[config.mk]
export PLATFORM = ihp-sg13g2
export DESIGN_NAME = uart_rx_flat
export DESIGN_NICKNAME = d
export VERILOG_FILES = /design/src/rtl/uart_pkg.sv /design/src/rtl/uart_rx_if.sv /design/src/rtl/uart_rx_sync2.sv /design/src/rtl/uart_rx.sv /design/src/flat_wrapper.sv
export SDC_FILE = /design/constraint.sdc
export NUM_CORES = 1
export LEC_CHECK = 0
export BUFFER_PORTS_ARGS = -buffer_cell sg13g2_buf_2
export CORE_MARGIN = 24
export CORE_UTILIZATION = 35
export CTS_BUF_LIST = sg13g2_buf_16
export CTS_CLUSTER_SIZE = 8
export DETAILED_ROUTE_END_ITERATION = 10
export HOLD_SLACK_MARGIN = 0.08
export PLACE_DENSITY = 0.62
export SLEW_MARGIN = 10
export SYNTH_ARGS = -nofsm -noshare
export SYNTH_HDL_FRONTEND = slang
export SYNTH_SLANG_ARGS = --single-unit
[constraint.sdc]
create_clock -name clk -period 1.3 [get_ports clk]
set_clock_uncertainty 0.15 [all_clocks]
set_input_delay 0.13 -clock clk [delete_from_list [all_inputs] [get_ports clk]]
set_output_delay 0.13 -clock clk [all_outputs]
set_load 0.01 [all_outputs]
[src/rtl/uart_pkg.sv]
// Shared UART definitions: FSM state codes, frame width, baud divisor helper.
package uart_pkg;

  localparam int UART_DATA_BITS = 8;

  localparam logic [2:0] ST_IDLE      = 3'd0;
  localparam logic [2:0] ST_START     = 3'd1;
  localparam logic [2:0] ST_DATA      = 3'd2;
  localparam logic [2:0] ST_PARITY    = 3'd3;
  localparam logic [2:0] ST_STOP      = 3'd4;
  localparam logic [2:0] ST_WAIT_HIGH = 3'd5;

  typedef enum logic [2:0] {
    IDLE      = ST_IDLE,
    START     = ST_START,
    DATA      = ST_DATA,
    PARITY    = ST_PARITY,
    STOP      = ST_STOP,
    WAIT_HIGH = ST_WAIT_HIGH
  } rx_state_e;

  // Nearest-integer bit period in clock cycles (12 MHz / 115200 -> 104).
  function automatic int clks_per_bit(input int clk_hz, input int baud);
    return (clk_hz + baud / 2) / baud;
  endfunction

endpackage

[src/rtl/uart_rx_if.sv]
// Received-byte bus: data with one-cycle ready / err strobes.
interface uart_rx_if;
  import uart_pkg::*;

  logic [UART_DATA_BITS-1:0] data;
  logic                      ready;
  logic                      err;

  modport master (output data, ready, err);
  modport slave  (input  data, ready, err);
endinterface

[src/rtl/uart_rx_sync2.sv]
// Two-flop synchronizer with configurable reset value; shared with button inputs.
module sync2 #(
  parameter logic RST_VAL = 1'b0
) (
  input  logic clk,
  input  logic reset,
  input  logic d,
  output logic q
);
  logic s1;

  // Two back-to-back flops; the first may go metastable, the second settles it.
  always_ff @(posedge clk) begin
    if (reset) begin
      s1 <= RST_VAL;
      q  <= RST_VAL;
    end else begin
      s1 <= d;
      q  <= s1;
    end
  end
endmodule

[src/rtl/uart_rx.sv]
// 8N1 UART receiver (8E1 when UART_RX_PARITY_EN is defined).
// Samples each bit at its centre using a per-bit cycle counter and presents
// each good byte on bus.data with a one-cycle bus.ready; framing (and parity)
// faults give a one-cycle bus.err and leave bus.data untouched.
module uart_rx
  import uart_pkg::*;
#(
  parameter int CLKS_PER_BIT = 104
) (
  input  logic      clk,
  input  logic      reset,
  input  logic      rx,
  uart_rx_if.master bus
);
  localparam int DW    = UART_DATA_BITS;
  localparam int CNT_W = $clog2(CLKS_PER_BIT);
  localparam int BIT_W = $clog2(DW);
  localparam logic [CNT_W-1:0] CNT_FULL = CNT_W'(CLKS_PER_BIT - 1);
  localparam logic [CNT_W-1:0] CNT_HALF = CNT_W'(CLKS_PER_BIT / 2 - 1);
  localparam logic [BIT_W-1:0] BIT_LAST = BIT_W'(DW - 1);

  rx_state_e        state, state_nx;
  logic [CNT_W-1:0] cnt, cnt_nx;
  logic [BIT_W-1:0] bit_idx, bit_idx_nx;
  logic [DW-1:0]    shreg, shreg_nx;
  logic [DW-1:0]    data_q, data_nx;
  logic             ready_q, ready_nx;
  logic             err_q, err_nx;
  logic             rx_s;      // synchronized line
  logic             rx_d;      // previous synchronized sample (edge register)
  logic             stop_ok;

  sync2 #(.RST_VAL(1'b1)) u_sync (
    .clk   (clk),
    .reset (reset),
    .d     (rx),
    .q     (rx_s)
  );

  // Edge register resets low so a start bit needs the line seen high first.
  always_ff @(posedge clk) begin
    if (reset) rx_d <= 1'b0;
    else       rx_d <= rx_s;
  end

`ifdef UART_RX_PARITY_EN
  logic par_bad, par_bad_nx;

  // Parity verdict captured in PARITY, consumed in STOP.
  always_ff @(posedge clk) begin
    if (reset) par_bad <= 1'b0;
    else       par_bad <= par_bad_nx;
  end

  assign stop_ok = rx_s && !par_bad;
`else
  assign stop_ok = rx_s;
`endif

  // Next-state, counter, shift register and strobe decode.
  always_comb begin
    state_nx   = state;
    cnt_nx     = cnt;
    bit_idx_nx = bit_idx;
    shreg_nx   = shreg;
    data_nx    = data_q;
    ready_nx   = 1'b0;
    err_nx     = 1'b0;
`ifdef UART_RX_PARITY_EN
    par_bad_nx = par_bad;
`endif
    case (state)
      IDLE: begin
        if (rx_d && !rx_s) begin
          state_nx = START;
          cnt_nx   = '0;
        end
      end
      START: begin
        // Half-bit re-check rejects short glitches.
        if (cnt == CNT_HALF) begin
          cnt_nx     = '0;
          bit_idx_nx = '0;
          state_nx   = rx_s ? IDLE : DATA;
        end else begin
          cnt_nx = cnt + 1'b1;
        end
      end
      DATA: begin
        if (cnt == CNT_FULL) begin
          cnt_nx     = '0;
          shreg_nx   = {rx_s, shreg[DW-1:1]};
          bit_idx_nx = bit_idx + 1'b1;
          if (bit_idx == BIT_LAST) begin
`ifdef UART_RX_PARITY_EN
            state_nx = PARITY;
`else
            state_nx = STOP;
`endif
          end
        end else begin
          cnt_nx = cnt + 1'b1;
        end
      end
`ifdef UART_RX_PARITY_EN
      PARITY: begin
        if (cnt == CNT_FULL) begin
          cnt_nx     = '0;
          par_bad_nx = ^{shreg, rx_s};
          state_nx   = STOP;
        end else begin
          cnt_nx = cnt + 1'b1;
        end
      end
`endif
      STOP: begin
        if (cnt == CNT_FULL) begin
          cnt_nx = '0;
          if (stop_ok) begin
            data_nx  = shreg;
            ready_nx = 1'b1;
            state_nx = IDLE;
          end else begin
            err_nx   = 1'b1;
            state_nx = WAIT_HIGH;
          end
        end else begin
          cnt_nx = cnt + 1'b1;
        end
      end
      WAIT_HIGH: begin
        // A held-low break must not turn into a stream of frames.
        if (rx_s) state_nx = IDLE;
      end
      default: state_nx = IDLE;
    endcase
  end

  // State and datapath registers.
  always_ff @(posedge clk) begin
    if (reset) begin
      state   <= IDLE;
      cnt     <= '0;
      bit_idx <= '0;
      shreg   <= '0;
      data_q  <= '0;
      ready_q <= 1'b0;
      err_q   <= 1'b0;
    end else begin
      state   <= state_nx;
      cnt     <= cnt_nx;
      bit_idx <= bit_idx_nx;
      shreg   <= shreg_nx;
      data_q  <= data_nx;
      ready_q <= ready_nx;
      err_q   <= err_nx;
    end
  end

  assign bus.data  = data_q;
  assign bus.ready = ready_q;
  assign bus.err   = err_q;

endmodule

[src/flat_wrapper.sv]
// flat-port wrapper written by rule: the top's interface ports become plain ports
module uart_rx_flat import uart_pkg::*;
#(
  parameter int CLKS_PER_BIT = 104
)
  (clk, reset, rx, bus_data, bus_ready, bus_err);
  uart_rx_if bus_i ();
  input  logic clk;
  input  logic reset;
  input  logic rx;
  output wire logic [$bits(bus_i.data)-1:0] bus_data;
  output wire logic [$bits(bus_i.ready)-1:0] bus_ready;
  output wire logic [$bits(bus_i.err)-1:0] bus_err;
  assign bus_data = bus_i.data;
  assign bus_ready = bus_i.ready;
  assign bus_err = bus_i.err;
  uart_rx #(.CLKS_PER_BIT(CLKS_PER_BIT)) u_core (.clk(clk), .reset(reset), .rx(rx), .bus(bus_i));
endmodule
# --- Yosys cells after proc, flatten, opt, wreduce, memory -nomap -nowiden ---
# Cells that the tools add are included.
classes:
  n_lt_le_gt_ge: 0
  eq_ne: 13
  n_reduce_logical: 12
  shift: 0
  bitwise_logic: 2
  div_mod_pow: 0
  n_mul: 0
  addsub: 2
  mux: 18
op_table:
  columns: ["op", "count"]
  rows:
  - ["3-bit 2-to-1 mux", 9]
  - ["7-bit 2-to-1 mux", 3]
  - ["7-bit one-hot mux with 3 select lines", 1]
  - ["3-bit one-hot mux with 5 select lines", 1]
  - ["2-bit by 1-bit inequality test with 1-bit output (second input constant)", 5]
  - ["3-bit == test (second input constant)", 3]
  - ["7-bit by 1-bit adder with 7-bit output (second input constant)", 1]
  - ["7-bit by 6-bit == test with 1-bit output (second input constant)", 1]
  - ["7-bit == test (second input constant)", 1]
  - ["3-bit one-hot mux with 2 select lines", 1]
  - ["3-bit AND reduction", 2]
  - ["6-bit AND reduction", 1]
  - ["2-bit AND reduction", 2]
  - ["3-bit by 1-bit adder with 3-bit output (second input constant)", 1]
  - ["3-bit by 1-bit == test with 1-bit output (second input constant)", 1]
  - ["3-bit by 2-bit == test with 1-bit output (second input constant)", 1]
  - ["3-bit zero test", 1]
  - ["3-bit nonzero test", 1]
  - ["3-bit OR reduction", 1]
  - ["1-bit 2-to-1 mux", 2]
  - ["2-bit 2-to-1 mux", 1]
  - ["2-bit inequality test (second input constant)", 1]
  - ["1-bit inverter", 2]
  - ["2-bit nonzero test", 1]
  - ["other kinds (3)", 3]
totals:
  input_bits: 3
  rom_bits: 0
  memories: 0
  latch_bits: 0
  ramBits: 0
  ff_bits: 34

# --- Depth between registers and ports, before layout ---
# Gate-level depths: netlist (run 1).
logic_depth:
  depth_word: 4
  depth_mapped: 7

# --- By module ---
# Synthesis (run 1) repeated with hierarchy kept, for this count alone.
unflattened:
  hier_cells: 186
  hier_area_um2: 3138.9
modules_own_cells:
  columns: ["mod", "instances", "seq_area_each_um2", "area_each_um2", "cells_each"]
  rows:
  - ["uart_rx", 1, 1567.6, 3015.5, 181]
  - ["sync2", 1, 98.0, 123.4, 5]

# --- Worst setup path after synthesis (run 1) ---
# OpenSTA, ideal clock, no wires.
synth_timing:
  kind: "reg-to-reg"
  start: "register u_core.cnt[0]"
  end: "register u_core.data_q[1] (netlist: u_core.bus.data[1])"
  stages_incl_launch_ff: 7
  t_arrival_ns: 1.091
  setup_ns: 0.126
  path_slack_ns: -0.068
  synth_period_minus_slack_ns: 1.368
  cell_sequence: "dfrbpq_1 nand3_1 or4_1 buf_2 nor4_2 nand2_1 a21oi_1"
synth_between:
  elab_chain_len: 2
synth_rtl:
  columns: ["element", "line", "rtl"]
  rows:
  - ["from (decl)", "uart_rx.sv:23", "logic [CNT_W-1:0] cnt, cnt_nx;"]
  - ["from (signal assigned)", "uart_rx.sv:151", "cnt <= cnt_nx;"]
  - ["7-bit == test", "uart_rx.sv:117", "if (cnt == CNT_FULL) begin"]
  - ["3-bit AND reduction (no source line)", null, null]
  - ["to (signal assigned)", "uart_rx.sv:154", "data_q <= data_nx;"]
  - ["to (decl)", "uart_rx.sv:26", "logic [DW-1:0] data_q, data_nx;"]
# Every way passes these cells.
# A chain may end at the register's enable or synchronous reset.

# --- Worst setup path after layout (run 1) ---
layout_timing:
  start: "register u_core.cnt[1]"
  end: "register u_core.bit_idx[2]"
layout_between:
  elab_chain_len: 3
  elab_cells_between_ends: 5
  classes_between: "4 x eq/ne; 1 x reduce/logical"
layout_rtl:
  columns: ["element", "line", "rtl"]
  rows:
  - ["7-bit == test / 7-bit by 6-bit == test with 1-bit output (equally long branches)", "uart_rx.sv:90, uart_rx.sv:81", null]
  - ["2-bit by 1-bit inequality test with 1-bit output (no source line)", null, null]
  - ["3-bit AND reduction (no source line) *", null, null]
  - ["to (signal assigned)", "uart_rx.sv:152", "bit_idx <= bit_idx_nx;"]
  - ["to (decl)", "uart_rx.sv:24", "logic [BIT_W-1:0] bit_idx, bit_idx_nx;"]
# Mark *: on every way between the ends. The rest lies on a longest branch, timed or not.

==> out/qor.txt, run 1 <==
Via density: 5.31
NetSw: 0.000483 W
Worst setup SP type: flop
Leakage: 280 nW
Final instance area: 4450 um2
Skew-Pair Late Insertion Delay: 0.16 ns
Mean Syn Cell Area: 16.2 um2
Cts bufs inserted: 9
CP Launch Point: u_core.cnt[1]$_SDFFE_PP0P_
CTS tree: built
Largest net degree at the start of global routing: 9
Tapcells: 0
Clock Tree Buf Depth: 2
Fraction of layout cells with a size suffix above 1: 0.282
Die Wd: 142 um
Syn Inst Count: 193
CTS root buffer: buf_16
R2R Path Start: u_core.cnt[1]$_SDFFE_PP0P_
Internal: 0.00251 W
Routability Congestion: 0.444
Antenna viol nets, final: 0
CTS HTree Levels: 3
Kind of critical path: flop to flop
Yosys reg bits: 34
Reg2reg end: u_core.bit_idx[2]$_SDFFE_PP0P_
Boundary pin count: 13
Synthesized cell area: 3120 um2
Vias in the first global route: 1551
1st-iter DRT viols: 93
Worst path required time: 1.19 ns
HP Class: flop to flop
Dpl cell area: 3680 um2
Peak supply drop: 0.00678 V
I/O Buffers: 12
Final WS setup: 0.0109 ns
Status: finished clean
Die footprint: 20300 um2
Max-fanout violation count: 0
Residual DRC: 0
DR WL/cell: 20.0 um
P&R area growth vs syn: 42.7%
Fmax: 776 MHz
Max cap viols: 0
Hold Vio Cnt, Final: 0
Clock sinks: 34
Via count: 1523
Storage cell area: 1680 um2
Multi-input gate area in the final layout: 1530 um2
# diodes: 0
Reg2Reg Setup Slack: 0.01 ns
Reg2reg path depth: 7
Initial antenna violation count: 0
Worst-margin pin slew: 0.265 ns
First-pass GRT wire length: 8860 um
Number of distinct library cells after synthesis: 29
Sequential Power Share: 0.483
Placement Rows: 24
Filler cell count: 499
Post-route minimum period: 1.29 ns
Core area: 8530 um2
Synth Warn #: 1
Final period utilization: 0.992
Final Max Tran Viols: 0
Fin Setup TNS: 0 ns
RSZ-0062 raised after global routing: true
Crit path capture: u_core.bit_idx[2]$_SDFFE_PP0P_
Logic pwr share: 0.048
DP Worst Slack: -0.0160 ns
Total Wirelength: 5750 um
Sw Ratio: 0.161
Pre-antenna DRT Iters: 4
Arrival @ worst endpoint: 1.17 ns
Grt ovf: 0
Pwr Density: 673 nW/um2
Clock transition at the registers of the reported paths: 0.02 ns
Final nets: 285
HPWL Detailed: 3980 um
Register area share after synthesis: 0.534
Kind of end point of the critical path: flop
Die Height: 142 um
Total GRT Usage: 0.0397
Clock share of power: 0.470
Final setup violation count: 0
Initial core utilization: 0.365
Slew headroom: 0.894
Crit path max fanout: 3
## cells in the mapped netlist
master    instances  area [um2]
nand2_1          38         276
dfrbpq_1         34        1670
a21oi_1          25         227
nor2_1           14         102
inv_1             8        43.5
o21ai_1           8        72.6
nor4_1            7        76.2
buf_1             6        43.5
and2_1            5        45.4
nor3_1            5        45.4
mux2_1            4        72.6
nand4_1           4        43.5
nor2b_1           4        36.3
xnor2_1           4        58.1
buf_2             3        27.2
nand2b_1          3        27.2
nand3_1           3        27.2
or2_1             3        27.2
xor2_1            3        43.5
a22oi_1           2        21.7
or4_1             2        29.0
a21o_1            1        12.7
a221oi_1          1        14.5
and3_1            1        12.7
and4_1            1        14.5
nand2_2           1        10.9
nand3b_1          1        12.7
nor4_2            1        21.8
tiehi             1        7.26
## per-layer routing
metal / up-vias / wire, um / track usage
Metal4: 0 / 81 / 0
Metal1: 835 / - / -
Metal2: 671 / 3400 / 0.104
Metal3: 17 / 2270 / 0.0604
Metal5: - / 0 / 0
## critical path: stages (launching register included)
cell      delay [ns]
dfrbpq_2        0.18
nand3_1         0.11
buf_2           0.11
nor4_2          0.16
buf_2           0.13
a22oi_1         0.11
o21ai_1         0.13
a21oi_1         0.09
## power by group through the flow
stage | Combinational (W) | Clock (W) | Sequential (W)
2_1_floorplan | 0.0000872 | 0 | 0.00145
5_1_grt | 0.000158 | 0.00149 | 0.00144
6_report | 0.000142 | 0.00141 | 0.00144
3_5_place_dp | 0.000124 | 0 | 0.00145
3_3_place_gp | 0.000125 | 0 | 0.00145
4_1_cts | 0.000128 | 0.00143 | 0.00144
## sequential cells by signal, indices dropped and copies added, names as in the netlist
name and count:
u_core.bit_idx 3, u_core.state 3, u_core.bus.data 8, u_core.u_sync.q 1
u_core.u_sync.s1 1, u_core.bus.err 1, u_core.shreg 8, u_core.cnt 7
u_core.bus.ready 1, u_core.rx_d 1
## layout by cell type (no fill, tap or decap), types with 3 or more instances in the layout
master	synthesis	final
or2_1	3	3
a21oi_1	25	10
buf_2	3	18
mux2_1	4	4
nand4_1	4	4
nor4_2	1	4
nor2b_1	4	4
o21ai_1	8	8
and2_1	5	5
tiehi	1	34
nor3_1	5	4
dfrbpq_1	34	27
xor2_1	3	3
nor4_1	7	4
nand2_1	38	20
nand2_2	1	19
nand2b_1	3	3
xnor2_1	4	4
nor2_1	14	11
inv_1	8	15
nor2_2	0	3
buf_8	0	3
buf_1	6	29
buf_16	0	9
nand3_1	3	3
a21oi_2	0	15
dfrbpq_2	0	7
## how the worst min path moves through the flow
stage | end | cells past startpoint | startpoint | slack, ns
after floorplan | u_core.u_sync.s1$_SDFF_PP1_ | 1 | rx | 0.09
after global placement | u_core.u_sync.q$_SDFF_PP1_ | 1 | u_core.u_sync.s1$_SDFF_PP1_ | 0.12
after detailed placement | u_core.u_sync.q$_SDFF_PP1_ | 1 | u_core.u_sync.s1$_SDFF_PP1_ | 0.13
after CTS | u_core.u_sync.q$_SDFF_PP1_ | 1 | u_core.u_sync.s1$_SDFF_PP1_ | 0.13
after global routing | u_core.u_sync.q$_SDFF_PP1_ | 1 | u_core.u_sync.s1$_SDFF_PP1_ | 0.14
final | u_core.u_sync.q$_SDFF_PP1_ | 1 | u_core.u_sync.s1$_SDFF_PP1_ | 0.13
## cell families after synthesis
family                 synth area share
buffers and inverters            0.0367
flip-flops                        0.534
XOR/XNOR                         0.0326
multiplexers                     0.0233
AO/OA/AOI/OAI                     0.112
AND/OR/NAND/NOR                   0.259
other                           0.00233
## stage by stage
step	power, W	hold slack, ns	util	cells
floorplan	0.00154	0.0852	-	226
global placement	0.00158	0.122	0.432	262
detailed placement	0.00158	0.125	0.432	262
CTS	0.00300	0.134	0.488	280
global route	0.00309	0.144	0.521	287
finish	0.00299	0.130	0.521	287
## final cells by class
type / instances / area share
tie cells: 34 / 0.0555
multi-input cells: 141 / 0.343
clock buffers: 9 / 0.0918
inverters: 8 / 0.00979
clock inverters: 7 / 0.00856
repair buffers: 54 / 0.114
flip-flops and latches: 34 / 0.377
## what timing repair did
| action | 4_1_cts | 5_1_grt |
|---|---|---|
| setup endpoints to repair | 2 | 29 |
| hold endpoints to repair | 3 | 0 |
| hold buffers | 2 | 0 |
| resized for setup | 1 | 50 |
| setup buffers | 0 | 8 |
| cloned | 0 | 0 |
| pin swaps | 0 | 25 |
(Power assumes the default switching activity.)
==> run 2: changes to the inputs <==
--- a/config.mk
+++ b/config.mk
@@ -6,13 +6,15 @@
 export NUM_CORES = 1
 export LEC_CHECK = 0
 export BUFFER_PORTS_ARGS = -buffer_cell sg13g2_buf_2
+export CELL_PAD_IN_SITES_DETAIL_PLACEMENT = 1
+export CELL_PAD_IN_SITES_GLOBAL_PLACEMENT = 1
 export CORE_MARGIN = 24
 export CORE_UTILIZATION = 35
 export CTS_BUF_LIST = sg13g2_buf_16
 export CTS_CLUSTER_SIZE = 8
 export DETAILED_ROUTE_END_ITERATION = 10
 export HOLD_SLACK_MARGIN = 0.08
-export PLACE_DENSITY = 0.62
+export PLACE_DENSITY = 0.73
 export SLEW_MARGIN = 10
 export SYNTH_ARGS = -nofsm -noshare
 export SYNTH_HDL_FRONTEND = slang
==> run 2 against run 1 <==
Compared with the run above: the run now ends with setup timing unresolved; first-iteration DRC count decreased by 25%; final cell count increased by 2.1%; register-to-register slack worse by 0.03 ns; wire length increased by 11%; total power hardly changed; clock power about the same; core utilization is 0.26 points lower; combinational power grew 6%; count of clock-buffer cells in the layout did not move; global-route usage grew 0.48 points; cell area fell by 0.49%; critical endpoint is now u_core.bus.data[7]$_SDFFE_PP0P_.
==> out/qor.txt, run 2 (same netlist as run 1, synthesis figures left out) <==
Fin Setup TNS: -0.0493 ns (-0.0493 ns)
Placed insts: 266 (+1.5%)
Via density: 5.39 (+1.6%)
Largest net degree at the start of global routing: 9 (unchanged)
Filler cell count: 594 (+19%)
Core area: 8530 um2 (unchanged)
Slew headroom: 0.918 (+0.0233)
Total GRT Usage: 0.0445 (+0.00478)
Status: finished, violations left
Final Max Tran Viols: 0 (unchanged)
CP Launch Point: u_core.cnt[1]$_SDFFE_PP0P_
Commonest non-fill, non-tap cell in the layout: tiehi
Die footprint: 20300 um2 (unchanged)
Sequential Power Share: 0.481 (-0.002)
I/O Buffers: 12 (unchanged)
Max-fanout violation count: 0 (unchanged)
Boundary pin count: 13 (unchanged)
Failing checks: setup timing
Tapcells: 0 (unchanged)
Die Height: 142 um (unchanged)
Cts bufs inserted: 9 (unchanged)
Crit path max fanout: 8 (+5)
HPWL Detailed: 4590 um (+15%)
Hold_sp: u_core.u_sync.s1$_SDFF_PP1_
Crit path capture: u_core.bus.data[7]$_SDFFE_PP0P_
Kind of end point of the critical path: flop
Metal2 wire length: 3730 um (+9.6%)
Metal4 wire len: 33 um (-59%)
P&R area growth vs syn: 42.0%
Power consumption: 0.00299 W (about the same)
Initial core utilization: 0.365 (unchanged)
CTS root buffer: buf_16
Pre-antenna DRT Iters: 4 (unchanged)
Total Wirelength: 6370 um (+11%)
Antenna viol nets, final: 0 (unchanged)
Routability Congestion: 0.443 (-0.27%)
Reg2reg end: u_core.bus.data[7]$_SDFFE_PP0P_
Routed wl Metal3: 2610 um (+15%)
First-pass GRT wire length: 9980 um (+13%)
NetSw: 0.000484 W (+0.31%)
Vias in the first global route: 1717 (+11%)
Worst path required time: 1.18 ns (about the same)
HP Class: flop to flop
Most frequent cells in the layout: tiehi, buf_1, dfrbpq_1
Via count: 1579 (+3.7%)
Dpl cell area: 3740 um2 (+1.5%)
Leakage: 253 nW (-9.5%)
Clock share of power: 0.469 (about the same)
Hold Vio Cnt, Final: 0 (unchanged)
Residual DRC: 0 (unchanged)
Clock sinks: 34 (unchanged)
Final instance area: 4430 um2 (-0.49%)
Fraction of layout cells with a size suffix above 1: 0.229 (-0.0536)
CTS tree: built
Final WS setup: -0.0162 ns (-0.0271 ns)
Final setup violation count: 7 (+7)
Die Wd: 142 um (unchanged)
Post-route minimum period: 1.32 ns (+0.0271 ns)
DR WL/cell: 21.7 um (+8.5%)
Max cap viols: 0 (unchanged)
Worst-margin pin slew: 0.207 ns (-0.0584 ns)
Clock transition at the registers of the reported paths: 0.02 ns (about the same)
R2R Path Start: u_core.cnt[1]$_SDFFE_PP0P_
Clock Tree Buf Depth: 2 (unchanged)
Internal: 0.00251 W (about the same)
# diodes: 0 (unchanged)
Logic pwr share: 0.050 (+0.002)
Worst setup SP type: flop
Fmax: 760 MHz (-2.1%)
Pwr Density: 676 nW/um2 (+0.54%)
Placement Rows: 24 (unchanged)
Non-Filler Instances: 293 (+2.1%)
Reg2reg path depth: 7 (unchanged)
CTS HTree Levels: 3 (unchanged)
Peak supply drop: 0.00819 V (+21%)
Skew-Pair Late Insertion Delay: 0.16 ns (about the same)
Sw Ratio: 0.162 (+0.000420)
1st-iter DRT viols: 70 (-25%)
Initial antenna violation count: 0 (unchanged)
Grt ovf: 0 (unchanged)
Reg2Reg Setup Slack: -0.02 ns (-0.03 ns)
Fin Hold WS: 0.135 ns (+0.00509 ns)
RSZ-0062 raised after global routing: true
Final nets: 291 (+2.1%)
Kind of critical path: flop to flop
Final period utilization: 1.01 (+0.0209)
Arrival @ worst endpoint: 1.20 ns (+0.03 ns)
## run 2: through the flow
stage | utilization | setup WS (ns)
after floorplan | - | -0.00549
after global placement | 0.438 | -0.0161
after detailed placement | 0.438 | -0.0517
after CTS | 0.497 | -0.0288
after global routing | 0.519 | -0.0977
final | 0.519 | -0.0162
## run 2: how the worst min path moves through the flow
stage | to | slack, ns | cells past startpoint
global route | u_core.u_sync.q$_SDFF_PP1_ | 0.15 | 1
finish | u_core.u_sync.q$_SDFF_PP1_ | 0.14 | 1
CTS | u_core.u_sync.q$_SDFF_PP1_ | 0.14 | 1
detailed placement | u_core.u_sync.q$_SDFF_PP1_ | 0.13 | 1
floorplan | u_core.u_sync.s1$_SDFF_PP1_ | 0.09 | 1
global placement | u_core.u_sync.q$_SDFF_PP1_ | 0.12 | 1
## run 2: power by group through the flow
stage                     sequential (W)  combinational [W]  clock (W)
after floorplan                  0.00145          0.0000872          0
after detailed placement         0.00145           0.000131          0
after CTS                        0.00144           0.000139    0.00142
final                            0.00144           0.000150    0.00140
after global placement           0.00145           0.000130          0
after global routing             0.00144           0.000166    0.00147
## run 2: final cells by class
| class | instances | area, um2 | area share |
|---|---|---|---|
| Sequential cell | 34 | 1670 | 0.378 |
| Multi-Input combinational cell | 141 | 1470 | 0.332 |
| Timing Repair Buffer | 60 | 550 | 0.124 |
| Clock buffer | 9 | 408 | 0.0922 |
| Tie cell | 34 | 247 | 0.0557 |
| Inverter | 8 | 43.5 | 0.00984 |
| Clock inverter | 7 | 38.1 | 0.00861 |
## run 2: timing repair
action                     CTS  global route
pin swaps                    6            18
setup endpoints to repair    4            30
hold endpoints to repair     5             0
setup buffers                2             7
resized for setup            4            30
cloned                       0             0
hold buffers                 2             0
## run 2: critical path: stages, from the launching register on
cell and delay, ns:
dfrbpq_1 0.18, buf_1 0.07, nand3_1 0.09, or4_1 0.28, nor4_2 0.17, buf_8 0.13, nand2_1 0.06, a21oi_2 0.06
## run 2: metal layers
layer / up-vias / GRT usage / share of wire
Metal5: - / 0 / 0
Metal4: 0 / 0 / 0.0052
Metal3: 6 / 0.0671 / 0.41
Metal2: 728 / 0.117 / 0.59
Metal1: 845 / - / -
